File: config.mk
export PLATFORM = ihp-sg13g2
export DESIGN_NAME = vco_freq_meter_flat
export DESIGN_NICKNAME = d
export VERILOG_FILES = /design/src/rtl/vco_freq_meter_if.sv /design/src/rtl/vco_freq_meter.sv /design/src/flat_wrapper.sv
export SDC_FILE = /design/constraint.sdc
export NUM_CORES = 1
export LEC_CHECK = 0
export ABC_AREA = 1
export BUFFER_PORTS_ARGS = -buffer_cell sg13g2_buf_2
export CORE_ASPECT_RATIO = 1.25
export CORE_MARGIN = 20
export CORE_UTILIZATION = 40
export DETAILED_ROUTE_END_ITERATION = 12
export PLACE_DENSITY = 0.56
export SETUP_SLACK_MARGIN = 0.05
export SLEW_MARGIN = 25
export SYNTH_ARGS = -nofsm -noshare
export SYNTH_HDL_FRONTEND = slang
export SYNTH_SLANG_ARGS = --single-unit
File: constraint.sdc
create_clock -name clk -period 2.64 [get_ports clk]
set_clock_uncertainty 0.15 [all_clocks]
set_input_delay 0.66 -clock clk [delete_from_list [all_inputs] [get_ports clk]]
set_output_delay 0.66 -clock clk [all_outputs]
set_load 0.1 [all_outputs]
File: src/rtl/vco_freq_meter_if.sv
// vco_freq_meter_if: measurement request/result bundle between the VCO frequency meter and its user
`timescale 1ns/1ps
interface vco_freq_meter_if #(parameter int CNT_W = 16);
  logic             vco_clk;
  logic             start;
  logic             busy;
  logic             done;
  logic [CNT_W-1:0] count;
  logic             overflow;
  modport master (output vco_clk, start, input busy, done, count, overflow);
  modport slave  (input vco_clk, start, output busy, done, count, overflow);
endinterface

File: src/rtl/vco_freq_meter.sv
// vco_freq_meter: counts synchronised vco_clk rising edges over a fixed clk gate window
`timescale 1ns/1ps
module vco_freq_meter #(
  parameter int GATE_CYCLES = 1000,
  parameter int CNT_W       = 16
) (
  input logic            clk,
  input logic            rst,
  vco_freq_meter_if.slave s
);
  localparam int GW = $clog2(GATE_CYCLES);
  typedef enum logic {IDLE, GATE} state_t;
  state_t           r_state;
  logic             r_s1, r_s2, r_s3;
  logic [GW-1:0]    r_gate;
  logic [CNT_W-1:0] r_cnt, r_count, w_cnt_nxt;
  logic             r_ovf, r_overflow, r_busy, r_done;
  logic             w_edge, w_ovf_nxt;
  assign w_edge    = r_s2 & ~r_s3;
  // saturate at all-ones and remember that an edge was lost
  assign w_cnt_nxt = (w_edge && r_cnt != '1) ? r_cnt + 1'b1 : r_cnt;
  assign w_ovf_nxt = r_ovf | (w_edge & (&r_cnt));
  always_ff @(posedge clk or posedge rst) begin
    if (rst) begin
      r_state    <= IDLE;
      r_s1       <= 1'b0;
      r_s2       <= 1'b0;
      r_s3       <= 1'b0;
      r_gate     <= '0;
      r_cnt      <= '0;
      r_ovf      <= 1'b0;
      r_count    <= '0;
      r_overflow <= 1'b0;
      r_busy     <= 1'b0;
      r_done     <= 1'b0;
    end else begin
      r_s1   <= s.vco_clk;
      r_s2   <= r_s1;
      r_s3   <= r_s2;
      r_done <= 1'b0;
      if (r_state == IDLE) begin
        if (s.start) begin
          r_state <= GATE;
          r_busy  <= 1'b1;
          r_gate  <= GW'(GATE_CYCLES - 1);
          r_cnt   <= '0;
          r_ovf   <= 1'b0;
        end
      end else begin
        r_cnt  <= w_cnt_nxt;
        r_ovf  <= w_ovf_nxt;
        r_gate <= r_gate - 1'b1;
        if (r_gate == '0) begin
          r_state    <= IDLE;
          r_busy     <= 1'b0;
          r_done     <= 1'b1;
          r_count    <= w_cnt_nxt;
          r_overflow <= w_ovf_nxt;
        end
      end
    end
  end
  assign s.busy     = r_busy;
  assign s.done     = r_done;
  assign s.count    = r_count;
  assign s.overflow = r_overflow;
endmodule

File: src/flat_wrapper.sv
// flat-port wrapper written by rule: the top's interface ports become plain ports
module vco_freq_meter_flat 
#(
  parameter int GATE_CYCLES = 1000,
  parameter int CNT_W       = 16
)
  (clk, rst, s_vco_clk, s_start, s_busy, s_done, s_count, s_overflow);
  vco_freq_meter_if #(.CNT_W(CNT_W)) s_i ();
  input logic clk;
  input logic rst;
  input wire logic [$bits(s_i.vco_clk)-1:0] s_vco_clk;
  input wire logic [$bits(s_i.start)-1:0] s_start;
  output wire logic [$bits(s_i.busy)-1:0] s_busy;
  output wire logic [$bits(s_i.done)-1:0] s_done;
  output wire logic [$bits(s_i.count)-1:0] s_count;
  output wire logic [$bits(s_i.overflow)-1:0] s_overflow;
  assign s_i.vco_clk = s_vco_clk;
  assign s_i.start = s_start;
  assign s_busy = s_i.busy;
  assign s_done = s_i.done;
  assign s_count = s_i.count;
  assign s_overflow = s_i.overflow;
  vco_freq_meter #(.GATE_CYCLES(GATE_CYCLES), .CNT_W(CNT_W)) u_core (.clk(clk), .rst(rst), .s(s_i));
endmodule
* Yosys cells after proc, flatten, opt, wreduce, memory -nomap -nowiden
Cells that the tools add are included.
Word-level totals: register bits after elaboration 50, output and inout bits 19, word-level logic and storage cells 40
Cells by class: add/subtract/negate cells 2, equal/unequal tests 2, multiplexer cells 15, bitwise operators 4, reduce and logical (&&, ||, !) cells 6
Operator list (count):
- 16-bit 2-to-1 mux | 3
- 10-bit 2-to-1 mux | 2
- 16-bit by 1-bit adder with 16-bit output (second input constant) | 1
- 16-bit inequality test (second input constant) | 1
- 16-bit AND reduction | 1
- 10-bit zero test | 1
- 1-bit 2-to-1 mux | 10
- 10-bit by 1-bit subtractor with 10-bit output (second input constant) | 1
- 2-bit AND reduction | 2
- 1-bit bitwise AND | 2
- 2-bit inequality test (second input constant) | 1
- 2-bit nonzero test | 1
- 1-bit logical AND | 1
- 1-bit NOT | 1
- 1-bit OR | 1

* Longest topological paths before layout
Gate-level depths: netlist of the first run.
word-level depth 5, depth in mapped cells 11, mapped depth without buffers 11

* Worst setup path before layout of the first run
No wires, ideal clock.
path kind register to register, from register u_core.r_gate[0], to register u_core.r_count[14], in the netlist u_core.s.count[14], library setup time 122 ps, arrival 1242 ps, required time 2368 ps, path slack 1126 ps, stages on the path, launching flop included 11, path buffers 1, cell sequence dfrbpq_1 inv_4 nand3b_1 nor3_2 nand4_1 nand3b_1 nor2_2 inv_4 buf_8 nand2_1 o21ai_1
Between the ends: longest elaborated chain between the ends 2
RTL lines:
- from (decl) | line vco_freq_meter.sv:15 | logic [GW-1:0] r_gate;
- from (signal assigned) | line vco_freq_meter.sv:45 | r_gate <= GW'(GATE_CYCLES - 1);
- from (signal assigned) | line vco_freq_meter.sv:52 | r_gate <= r_gate - 1'b1;
- 10-bit zero test | line vco_freq_meter.sv:53 | if (r_gate == '0) begin
- 2-bit AND reduction (no source line)
- to (signal assigned) | line vco_freq_meter.sv:57 | r_count <= w_cnt_nxt;
- to (decl) | line vco_freq_meter.sv:16 | logic [CNT_W-1:0] r_cnt, r_count, w_cnt_nxt;
Every way passes these cells. A chain may end at the register's enable or synchronous reset.

* Worst setup path in the final report of the first run
from register u_core.r_gate[0], to register u_core.r_count[10], in the netlist u_core.s.count[10]
Same word-level chain as after synthesis.

==> results.sh, run 1 <==
export IMPL_hold_violations=0
export IMPL_tns_ns=0
export IMPL_crit_type="register to register"
export IMPL_htreeDepth=3
export IMPL_grt_overflow_total=0
export IMPL_synth_nets=262
export IMPL_dieHeight_microns=154
export IMPL_place_inst=292
export IMPL_num_tap_cells=0
export IMPL_min_path_type="register to register"
export IMPL_cts_resized=0
export IMPL_drive_gt1_share_pct=12.4
export IMPL_power_density_nw_per_um2=386
export IMPL_max_slew_margin_rel_pct=82.6
export IMPL_r2r_slack_ns=0.73
export IMPL_cp_end_kind="register"
export IMPL_vias=1765
export IMPL_num_io_pins=23
export IMPL_hold_path_depth=0
export IMPL_ys_seq_area_share_pct=59.1
export IMPL_cts_setup_buffers=0
export IMPL_gp_congestion=0.473
export IMPL_insertion_delay_ns=0.24
export IMPL_hp_start="u_core.r_s1"
export IMPL_worstPathArrival_ns=1.87
export IMPL_min_period_ns=1.91
export IMPL_ir_drop_v=0.00274
export IMPL_path_clk_slew_ns=0.05
export IMPL_placementRows=29
export IMPL_synth_xor_area_share_pct=2.10
export IMPL_slew_violations=0
export IMPL_die_area_sq_um=20200
export IMPL_cp_required_ns=2.60
export IMPL_grt_pass1_wl_microns=11200
export IMPL_grt_pass1_vias=1843
export IMPL_layout_setup_ws_ns=0.730
export IMPL_avgViaCountPerCell=5.75
export IMPL_synth_seq_cells=50
export IMPL_setup_viol=0
export IMPL_netlist_area_sq_um=4150
export IMPL_yosys_area_share_simple_pct=22.8
export IMPL_rr_worst_depth=10
export IMPL_ys_types=21
export IMPL_maxCapViolations=0
export IMPL_worstMarginPinSlew_ns=0.437
export IMPL_status="complete, no violations"
export IMPL_cts_tree="done"
export IMPL_synth_cells=258
export IMPL_syn_avg_cell_area_sq_um=16.1
export IMPL_portBuffers=22
export IMPL_postLayoutCellArea_sq_um=4570
export IMPL_leakagePower_nw=352
export IMPL_hold_end="u_core.r_s2"
export IMPL_drv_fanout=0
export IMPL_final_cells=307
export IMPL_cts_buffers=9
export IMPL_synth_comb_area_leader="simple AND/OR/NAND/NOR gates"
export IMPL_wirelength_microns=6910
export IMPL_drc=0
export IMPL_yosysTopAreaCellShare_pct=59.1
export IMPL_ant_nets=0
export IMPL_pre_cts_ws_ns=0.744
export IMPL_start_kind="register"
export IMPL_die_w_microns=131
export IMPL_dpl_hpwl_microns=5260
export IMPL_hold_buffers=0
export IMPL_cts_num_sinks=50
export IMPL_critPathMaxFanout=8
export IMPL_crit_start="u_core.r_gate[0]"
export IMPL_rsz0062_at_grt="no"
export IMPL_drt_iter0_markers=83
export IMPL_synth_area_leaders="dfrbpq_1 59%, nand2_1 11%, o21ai_1 7.9%"
export IMPL_drtPass1Iterations=4
export IMPL_fmax_mhz=524
export IMPL_clk_path_buf_depth=2
export IMPL_synthToLayoutAreaGrowth_pct=10.1
export IMPL_track_usage_pct=5.10
export IMPL_synth_compound_area_share_pct=8.97
export IMPL_place_area_sq_um=4410
export IMPL_period_share_pct=72.3
export IMPL_yosys_area_top_type="dfrbpq_1"
export IMPL_antennaDiodeCount=0
export IMPL_grt_max_degree=9
export IMPL_synth_mux_area_share_pct=0
export IMPL_r2r_start="u_core.r_gate[0]"
export IMPL_wl_per_cell_microns=22.5
export IMPL_nets=307
export IMPL_cts_root_buf="buf_4"
export IMPL_start_util_pct=41.7
export IMPL_coreArea_sq_um=9940
export IMPL_yosys_warnings=1
export IMPL_grt_antenna_before_repair=0
export IMPL_r2r_end="u_core.s.count[10]"
[routing by layer]
| metal | GRT usage, % | wire length (microns) | part of all wire, % |
|---|---|---|---|
| Metal5 | 0 | 0 | 0 |
| Metal4 | 0.281 | 165 | 2.4 |
| Metal3 | 7.80 | 2880 | 42 |
| Metal2 | 13.1 | 3860 | 56 |
[logic make-up (layout without fill, tap and decap cells)]
logic type	after synthesis	after routing
xor+xnor	6	6
simple gates	117	117
buf+inv	44	93
compound gates	41	41
flops	50	50
[critical path, stage by stage, from the launching register on]
cell,delay (ns)
dfrbpq_1,0.22
inv_4,0.03
nand3b_1,0.14
nor3_2,0.14
nand4_1,0.21
nand3b_1,0.21
nor2_2,0.15
buf_1,0.18
buf_1,0.19
nand3_1,0.10
o21ai_1,0.05
[synth_stat cells]
master     n
a21oi_1    5
nor2_2     1
dfrbpq_1  50
nand2_1   63
nand3_1   20
nor3_2     1
inv_4      2
and2_1     1
nor2_1    17
nand2b_1   2
inv_1     36
xnor2_1    6
inv_2      1
nor3_1     3
nor2b_1    1
buf_8      2
buf_1      3
o21ai_1   36
nor4_1     2
nand3b_1   3
nand4_1    3
[power by group]
group	switching (mW)	total, mW	internal (mW)
registers	0.0570	1.24	1.19
clock network	0.171	0.304	0.132
logic	0.132	0.216	0.0837
total	0.360	1.76	1.40
[stage by stage]
step           power, mW  utilization (%)  hold slack [ns]
6_report            1.76             45.9           0.0481
5_1_grt             1.85             45.9           0.0570
4_1_cts             1.77             45.9           0.0482
3_5_place_dp        1.47             44.3           0.0356
3_3_place_gp        1.47             44.3           0.0339
2_1_floorplan       1.42                -           0.0336
[worst max path at each step]
stage	endpoint	slack, ns	cells after the start
after global routing	u_core.s.count[0]	0.55	10
after floorplan	u_core.r_cnt[0]	0.75	1
after global placement	u_core.r_cnt[10]	0.79	5
after CTS	u_core.s.count[10]	0.72	10
final	u_core.s.count[10]	0.73	10
after detailed placement	u_core.s.count[10]	0.74	10
[layout make-up]
cell class	instances	area (sq um)
fillers	617	5380
flip-flops and latches	50	2450
multi-input cells	164	1400
repair buffers	39	327
inverters	39	225
clock buffers	9	131
clock inverters	6	32.7
[layout by cell type, fill, tap and decap left out, drive strengths merged]
master  instances
nor4            2
and2            1
nand2          63
nand4           3
inv            45
dfrbpq         50
o21ai          36
nand3b          3
nor3            4
nand3          20
buf            48
nor2b           1
a21oi           5
xnor2           6
nand2b          2
nor2           18
Note: power is estimated with default switching activity, not from simulation.
==> run 2, diff against run 1 <==
clock period = 1.9 ns   (was 2.64 ns; I/O delays follow)
==> results.sh, run 2 (synthesis gave the netlist of run 1 again) <==
export IMPL_drv_fanout=0
export IMPL_fmax_mhz=614
export IMPL_htreeDepth=3
export IMPL_tns_ns=0
export IMPL_grt_max_degree=9
export IMPL_grt_overflow_total=0
export IMPL_final_cells=313
export IMPL_dpl_hpwl_microns=5310
export IMPL_crit_type="register to register"
export IMPL_coreArea_sq_um=9940
export IMPL_cts_tree="done"
export IMPL_hp_start="u_core.r_s1"
export IMPL_dieHeight_microns=154
export IMPL_cp_required_ns=1.86
export IMPL_ir_drop_v=0.00471
export IMPL_drc=0
export IMPL_power_density_nw_per_um2=528
export IMPL_status="complete, no violations"
export IMPL_wl_per_cell_microns=22.2
export IMPL_start_kind="register"
export IMPL_cts_root_buf="buf_4"
export IMPL_rr_worst_depth=10
export IMPL_place_inst=296
export IMPL_place_area_sq_um=4450
export IMPL_min_period_ns=1.63
export IMPL_num_io_pins=23
export IMPL_cts_num_sinks=50
export IMPL_die_area_sq_um=20200
export IMPL_die_w_microns=131
export IMPL_slew_violations=0
export IMPL_clk_path_buf_depth=2
export IMPL_gp_congestion=0.473
export IMPL_critPathMaxFanout=8
export IMPL_hold_path_depth=0
export IMPL_hold_buffers=0
export IMPL_grt_pass1_vias=1835
export IMPL_crit_start="u_core.r_gate[0]"
export IMPL_synthToLayoutAreaGrowth_pct=12.0
export IMPL_drt_iter0_markers=131
export IMPL_grt_pass1_wl_microns=11300
export IMPL_r2r_start="u_core.r_gate[0]"
export IMPL_avgViaCountPerCell=5.69
export IMPL_portBuffers=22
export IMPL_r2r_end="u_core.s.overflow"
export IMPL_wirelength_microns=6960
export IMPL_cts_resized=0
export IMPL_maxCapViolations=0
export IMPL_start_util_pct=41.7
export IMPL_postLayoutCellArea_sq_um=4650
export IMPL_insertion_delay_ns=0.24
export IMPL_setup_viol=0
export IMPL_vias=1782
export IMPL_r2r_slack_ns=0.27
export IMPL_cp_end_kind="register"
export IMPL_hold_violations=0
export IMPL_path_clk_slew_ns=0.05
export IMPL_drtPass1Iterations=4
export IMPL_final_cell_mix="63 x nand2_1, 50 x dfrbpq_1, 42 x inv_1"
export IMPL_grt_antenna_before_repair=0
export IMPL_max_slew_margin_rel_pct=89.2
export IMPL_final_common_cell="nand2_1"
export IMPL_leakagePower_nw=348
export IMPL_worstMarginPinSlew_ns=0.271
export IMPL_antennaDiodeCount=0
export IMPL_rsz0062_at_grt="no"
export IMPL_drive_gt1_share_pct=13.1
export IMPL_total_power_mw=2.45
export IMPL_track_usage_pct=5.11
export IMPL_min_path_type="register to register"
export IMPL_num_tap_cells=0
export IMPL_cts_setup_buffers=0
export IMPL_cts_buffers=9
export IMPL_hold_end="u_core.r_s2"
export IMPL_placementRows=29
export IMPL_period_share_pct=85.7
export IMPL_nets=313
export IMPL_ant_nets=0
export IMPL_worstPathArrival_ns=1.59
run 2: cell types whose count changed in the layout (fill, tap and decap cells not counted):
cell,before,now
buf_2,24,25
buf_1,15,18
buf_8,0,2
run 2: worst max-delay path by stage:
stage | to | slack, ns | cells past startpoint
finish | u_core.s.overflow | 0.27 | 10
global route | u_core.s.count[8] | 0.07 | 10
CTS | u_core.s.count[0] | 0.17 | 9
detailed placement | u_core.s.count[0] | 0.20 | 9
global placement | u_core.s.count[3] | 0.23 | 9
floorplan | u_core.r_cnt[0] | 0.19 | 1
run 2: area by class of cell:
| type | instances | area [sq um] |
|---|---|---|
| Fill cell | 615 | 5300 |
| Sequential cell | 50 | 2450 |
| Multi-Input combinational cell | 164 | 1400 |
| Timing Repair Buffer | 45 | 405 |
| Inverter | 39 | 225 |
| Clock buffer | 9 | 131 |
| Clock inverter | 6 | 32.7 |
run 2: where the power goes:
part | internal, mW | total (mW) | switching (mW)
sequential | 1.65 | 1.73 | 0.0808
combinational | 0.119 | 0.307 | 0.188
clock | 0.184 | 0.417 | 0.233
total | 1.95 | 2.45 | 0.502
run 2: critical path, stage by stage, from the launching register on:
cell and delay (ns):
dfrbpq_1 0.23, inv_4 0.03, nand3b_1 0.14, nor3_2 0.14
nand4_1 0.15, nand3b_1 0.20, nor2_2 0.10, buf_8 0.10
inv_4 0.04, buf_1 0.12, o21ai_1 0.10
run 2: layer usage:
| layer | up-vias | wire (microns) | track usage [%] |
|---|---|---|---|
| Metal1 | 975 | - | - |
| Metal2 | 780 | 3830 | 13.7 |
| Metal3 | 27 | 2970 | 7.61 |
| Metal4 | 0 | 165 | 0 |
| Metal5 | - | 0 | 0 |
run 2: through the flow:
step / hold WS [ns] / setup WS [ns] / utilization [%]
after detailed placement: 0.0424 / 0.197 / 44.8
after global routing: 0.0678 / 0.0729 / 46.7
after global placement: 0.0341 / 0.225 / 44.8
after floorplan: 0.0336 / 0.193 / -
after CTS: 0.0563 / 0.171 / 46.4
final: 0.0546 / 0.271 / 46.7
==> run 3, diff against run 2 <==
CTS_BUF_LIST = sg13g2_buf_8 sg13g2_buf_16   (was default)
==> results.sh, run 3 (synthesis gave the netlist of run 1 again) <==
export IMPL_vias=1764
export IMPL_wl_per_cell_microns=22.1
export IMPL_pwr_share_seq_pct=65.1
export IMPL_grt_pass1_vias=1841
export IMPL_cts_root_buf="buf_8"
export IMPL_fmax_mhz=615
export IMPL_timing_critical_path_mode_cell="nand3b_1"
export IMPL_rsz0062_at_grt="no"
export IMPL_dpl_hpwl_microns=5310
export IMPL_swShare_pct=19.9
export IMPL_start_kind="register"
export IMPL_cp_required_ns=1.79
export IMPL_ir_drop_v=0.0167
export IMPL_die_area_sq_um=20200
export IMPL_grt_pass1_wl_microns=11200
export IMPL_drc=0
export IMPL_critPathMaxFanout=8
export IMPL_drive_gt1_share_pct=13.1
export IMPL_cts_tree="done"
export IMPL_dieHeight_microns=154
export IMPL_hold_buffers=0
export IMPL_final_cell_mix="63 x nand2_1, 50 x dfrbpq_1, 42 x inv_1"
export IMPL_nets=313
export IMPL_gp_congestion=0.473
export IMPL_p_sw_uw=531
export IMPL_avgViaCountPerCell=5.64
export IMPL_cp_end_kind="register"
export IMPL_place_area_sq_um=4450
export IMPL_htreeDepth=3
export IMPL_ant_nets=0
export IMPL_grt_overflow_total=0
export IMPL_synthToLayoutAreaGrowth_pct=14.0
export IMPL_worstMarginPinSlew_ns=0.272
export IMPL_hold_violations=0
export IMPL_insertion_delay_ns=0.17
export IMPL_clkPwrFrac_pct=23.3
export IMPL_p_comb_share_pct=11.5
export IMPL_critPathTopFamily="simple AND/OR/NAND/NOR gates"
export IMPL_portBuffers=22
export IMPL_min_period_ns=1.63
export IMPL_die_w_microns=131
export IMPL_start_util_pct=41.7
export IMPL_tns_ns=0
export IMPL_coreArea_sq_um=9940
export IMPL_layout_setup_ws_ns=0.275
export IMPL_period_share_pct=85.5
export IMPL_cts_setup_buffers=0
export IMPL_pre_cts_ws_ns=0.197
export IMPL_drv_fanout=0
export IMPL_grt_max_degree=9
export IMPL_placementRows=29
export IMPL_num_io_pins=23
export IMPL_max_stage_delay_ns=0.22
export IMPL_place_inst=296
export IMPL_slew_violations=0
export IMPL_cts_resized=0
export IMPL_min_path_type="register to register"
export IMPL_track_usage_pct=5.03
export IMPL_final_cells=313
export IMPL_antennaDiodeCount=0
export IMPL_power_density_nw_per_um2=563
export IMPL_final_common_cell="nand2_1"
export IMPL_setup_viol=0
export IMPL_drtPass1Iterations=4
export IMPL_leakagePower_nw=346
export IMPL_num_tap_cells=0
export IMPL_status="complete, no violations"
export IMPL_wirelength_microns=6920
export IMPL_r2r_slack_ns=0.27
export IMPL_cp_buffers_inverters=3
export IMPL_clk_path_buf_depth=2
export IMPL_maxCapViolations=0
export IMPL_worstPathArrival_ns=1.52
export IMPL_max_slew_margin_rel_pct=89.2
export IMPL_drt_iter0_markers=90
export IMPL_p_int_mw=2.13
export IMPL_slowest_stage="dfrbpq_1"
export IMPL_cts_num_sinks=50
export IMPL_final_fill_count=607
export IMPL_grt_antenna_before_repair=0
export IMPL_path_clk_slew_ns=0.03
export IMPL_postLayoutCellArea_sq_um=4730
export IMPL_cts_buffers=9
export IMPL_crit_path_cell_trace="inv_4 > nand3b_1 > nor3_2 > nand4_1 > nand3b_1 > nor2_2 > buf_8 > buf_1 > nand2_1 > o21ai_1"
export IMPL_final_core_util_pct=47.5
export IMPL_crit_type="register to register"
==> run 3: path summary, 6_finish.rpt <==
check	end	depth (start not counted)	startpoint
hold / removal	u_core.r_s2	0	u_core.r_s1
min in group asynchronous	u_core.r_cnt[1]	2	rst
hold reg to reg	u_core.r_s2	0	u_core.r_s1
max in group asynchronous	u_core.r_cnt[11]	4	rst
setup reg to reg	u_core.s.count[2]	10	u_core.r_gate[0]
setup / recovery	u_core.s.count[2]	10	u_core.r_gate[0]
==> run 3: final cells by class <==
cell class	count	area, sq um	share of cell area (%)
clock buffer	9	212	4.49
clock inverter	6	32.7	0.691
inverter	39	225	4.76
multi-input combinational	164	1400	29.7
sequential	50	2450	51.8
timing repair buffer	45	405	8.56
==> run 3: per-stage QoR <==
step           hold slack [ns]  power, mW
2_1_floorplan           0.0336       1.97
3_3_place_gp            0.0341       2.05
3_5_place_dp            0.0424       2.05
4_1_cts                 0.0511       2.68
5_1_grt                 0.0613       2.78
6_report                0.0505       2.66
==> run 3: layer usage <==
metal	wire, microns	track usage (%)	share of wire, %
Metal2	3920	13.3	57
Metal3	2920	7.59	42
Metal4	83	0	1.2
Metal5	0	0	0
==> run 3: power groups by stage <==
stage | sequential [mW] | clock (mW) | combinational, mW
finish | 1.73 | 0.621 | 0.306
global placement | 1.74 | 0 | 0.301
detailed placement | 1.75 | 0 | 0.306
global route | 1.75 | 0.681 | 0.354
CTS | 1.73 | 0.640 | 0.309
floorplan | 1.73 | 0 | 0.245
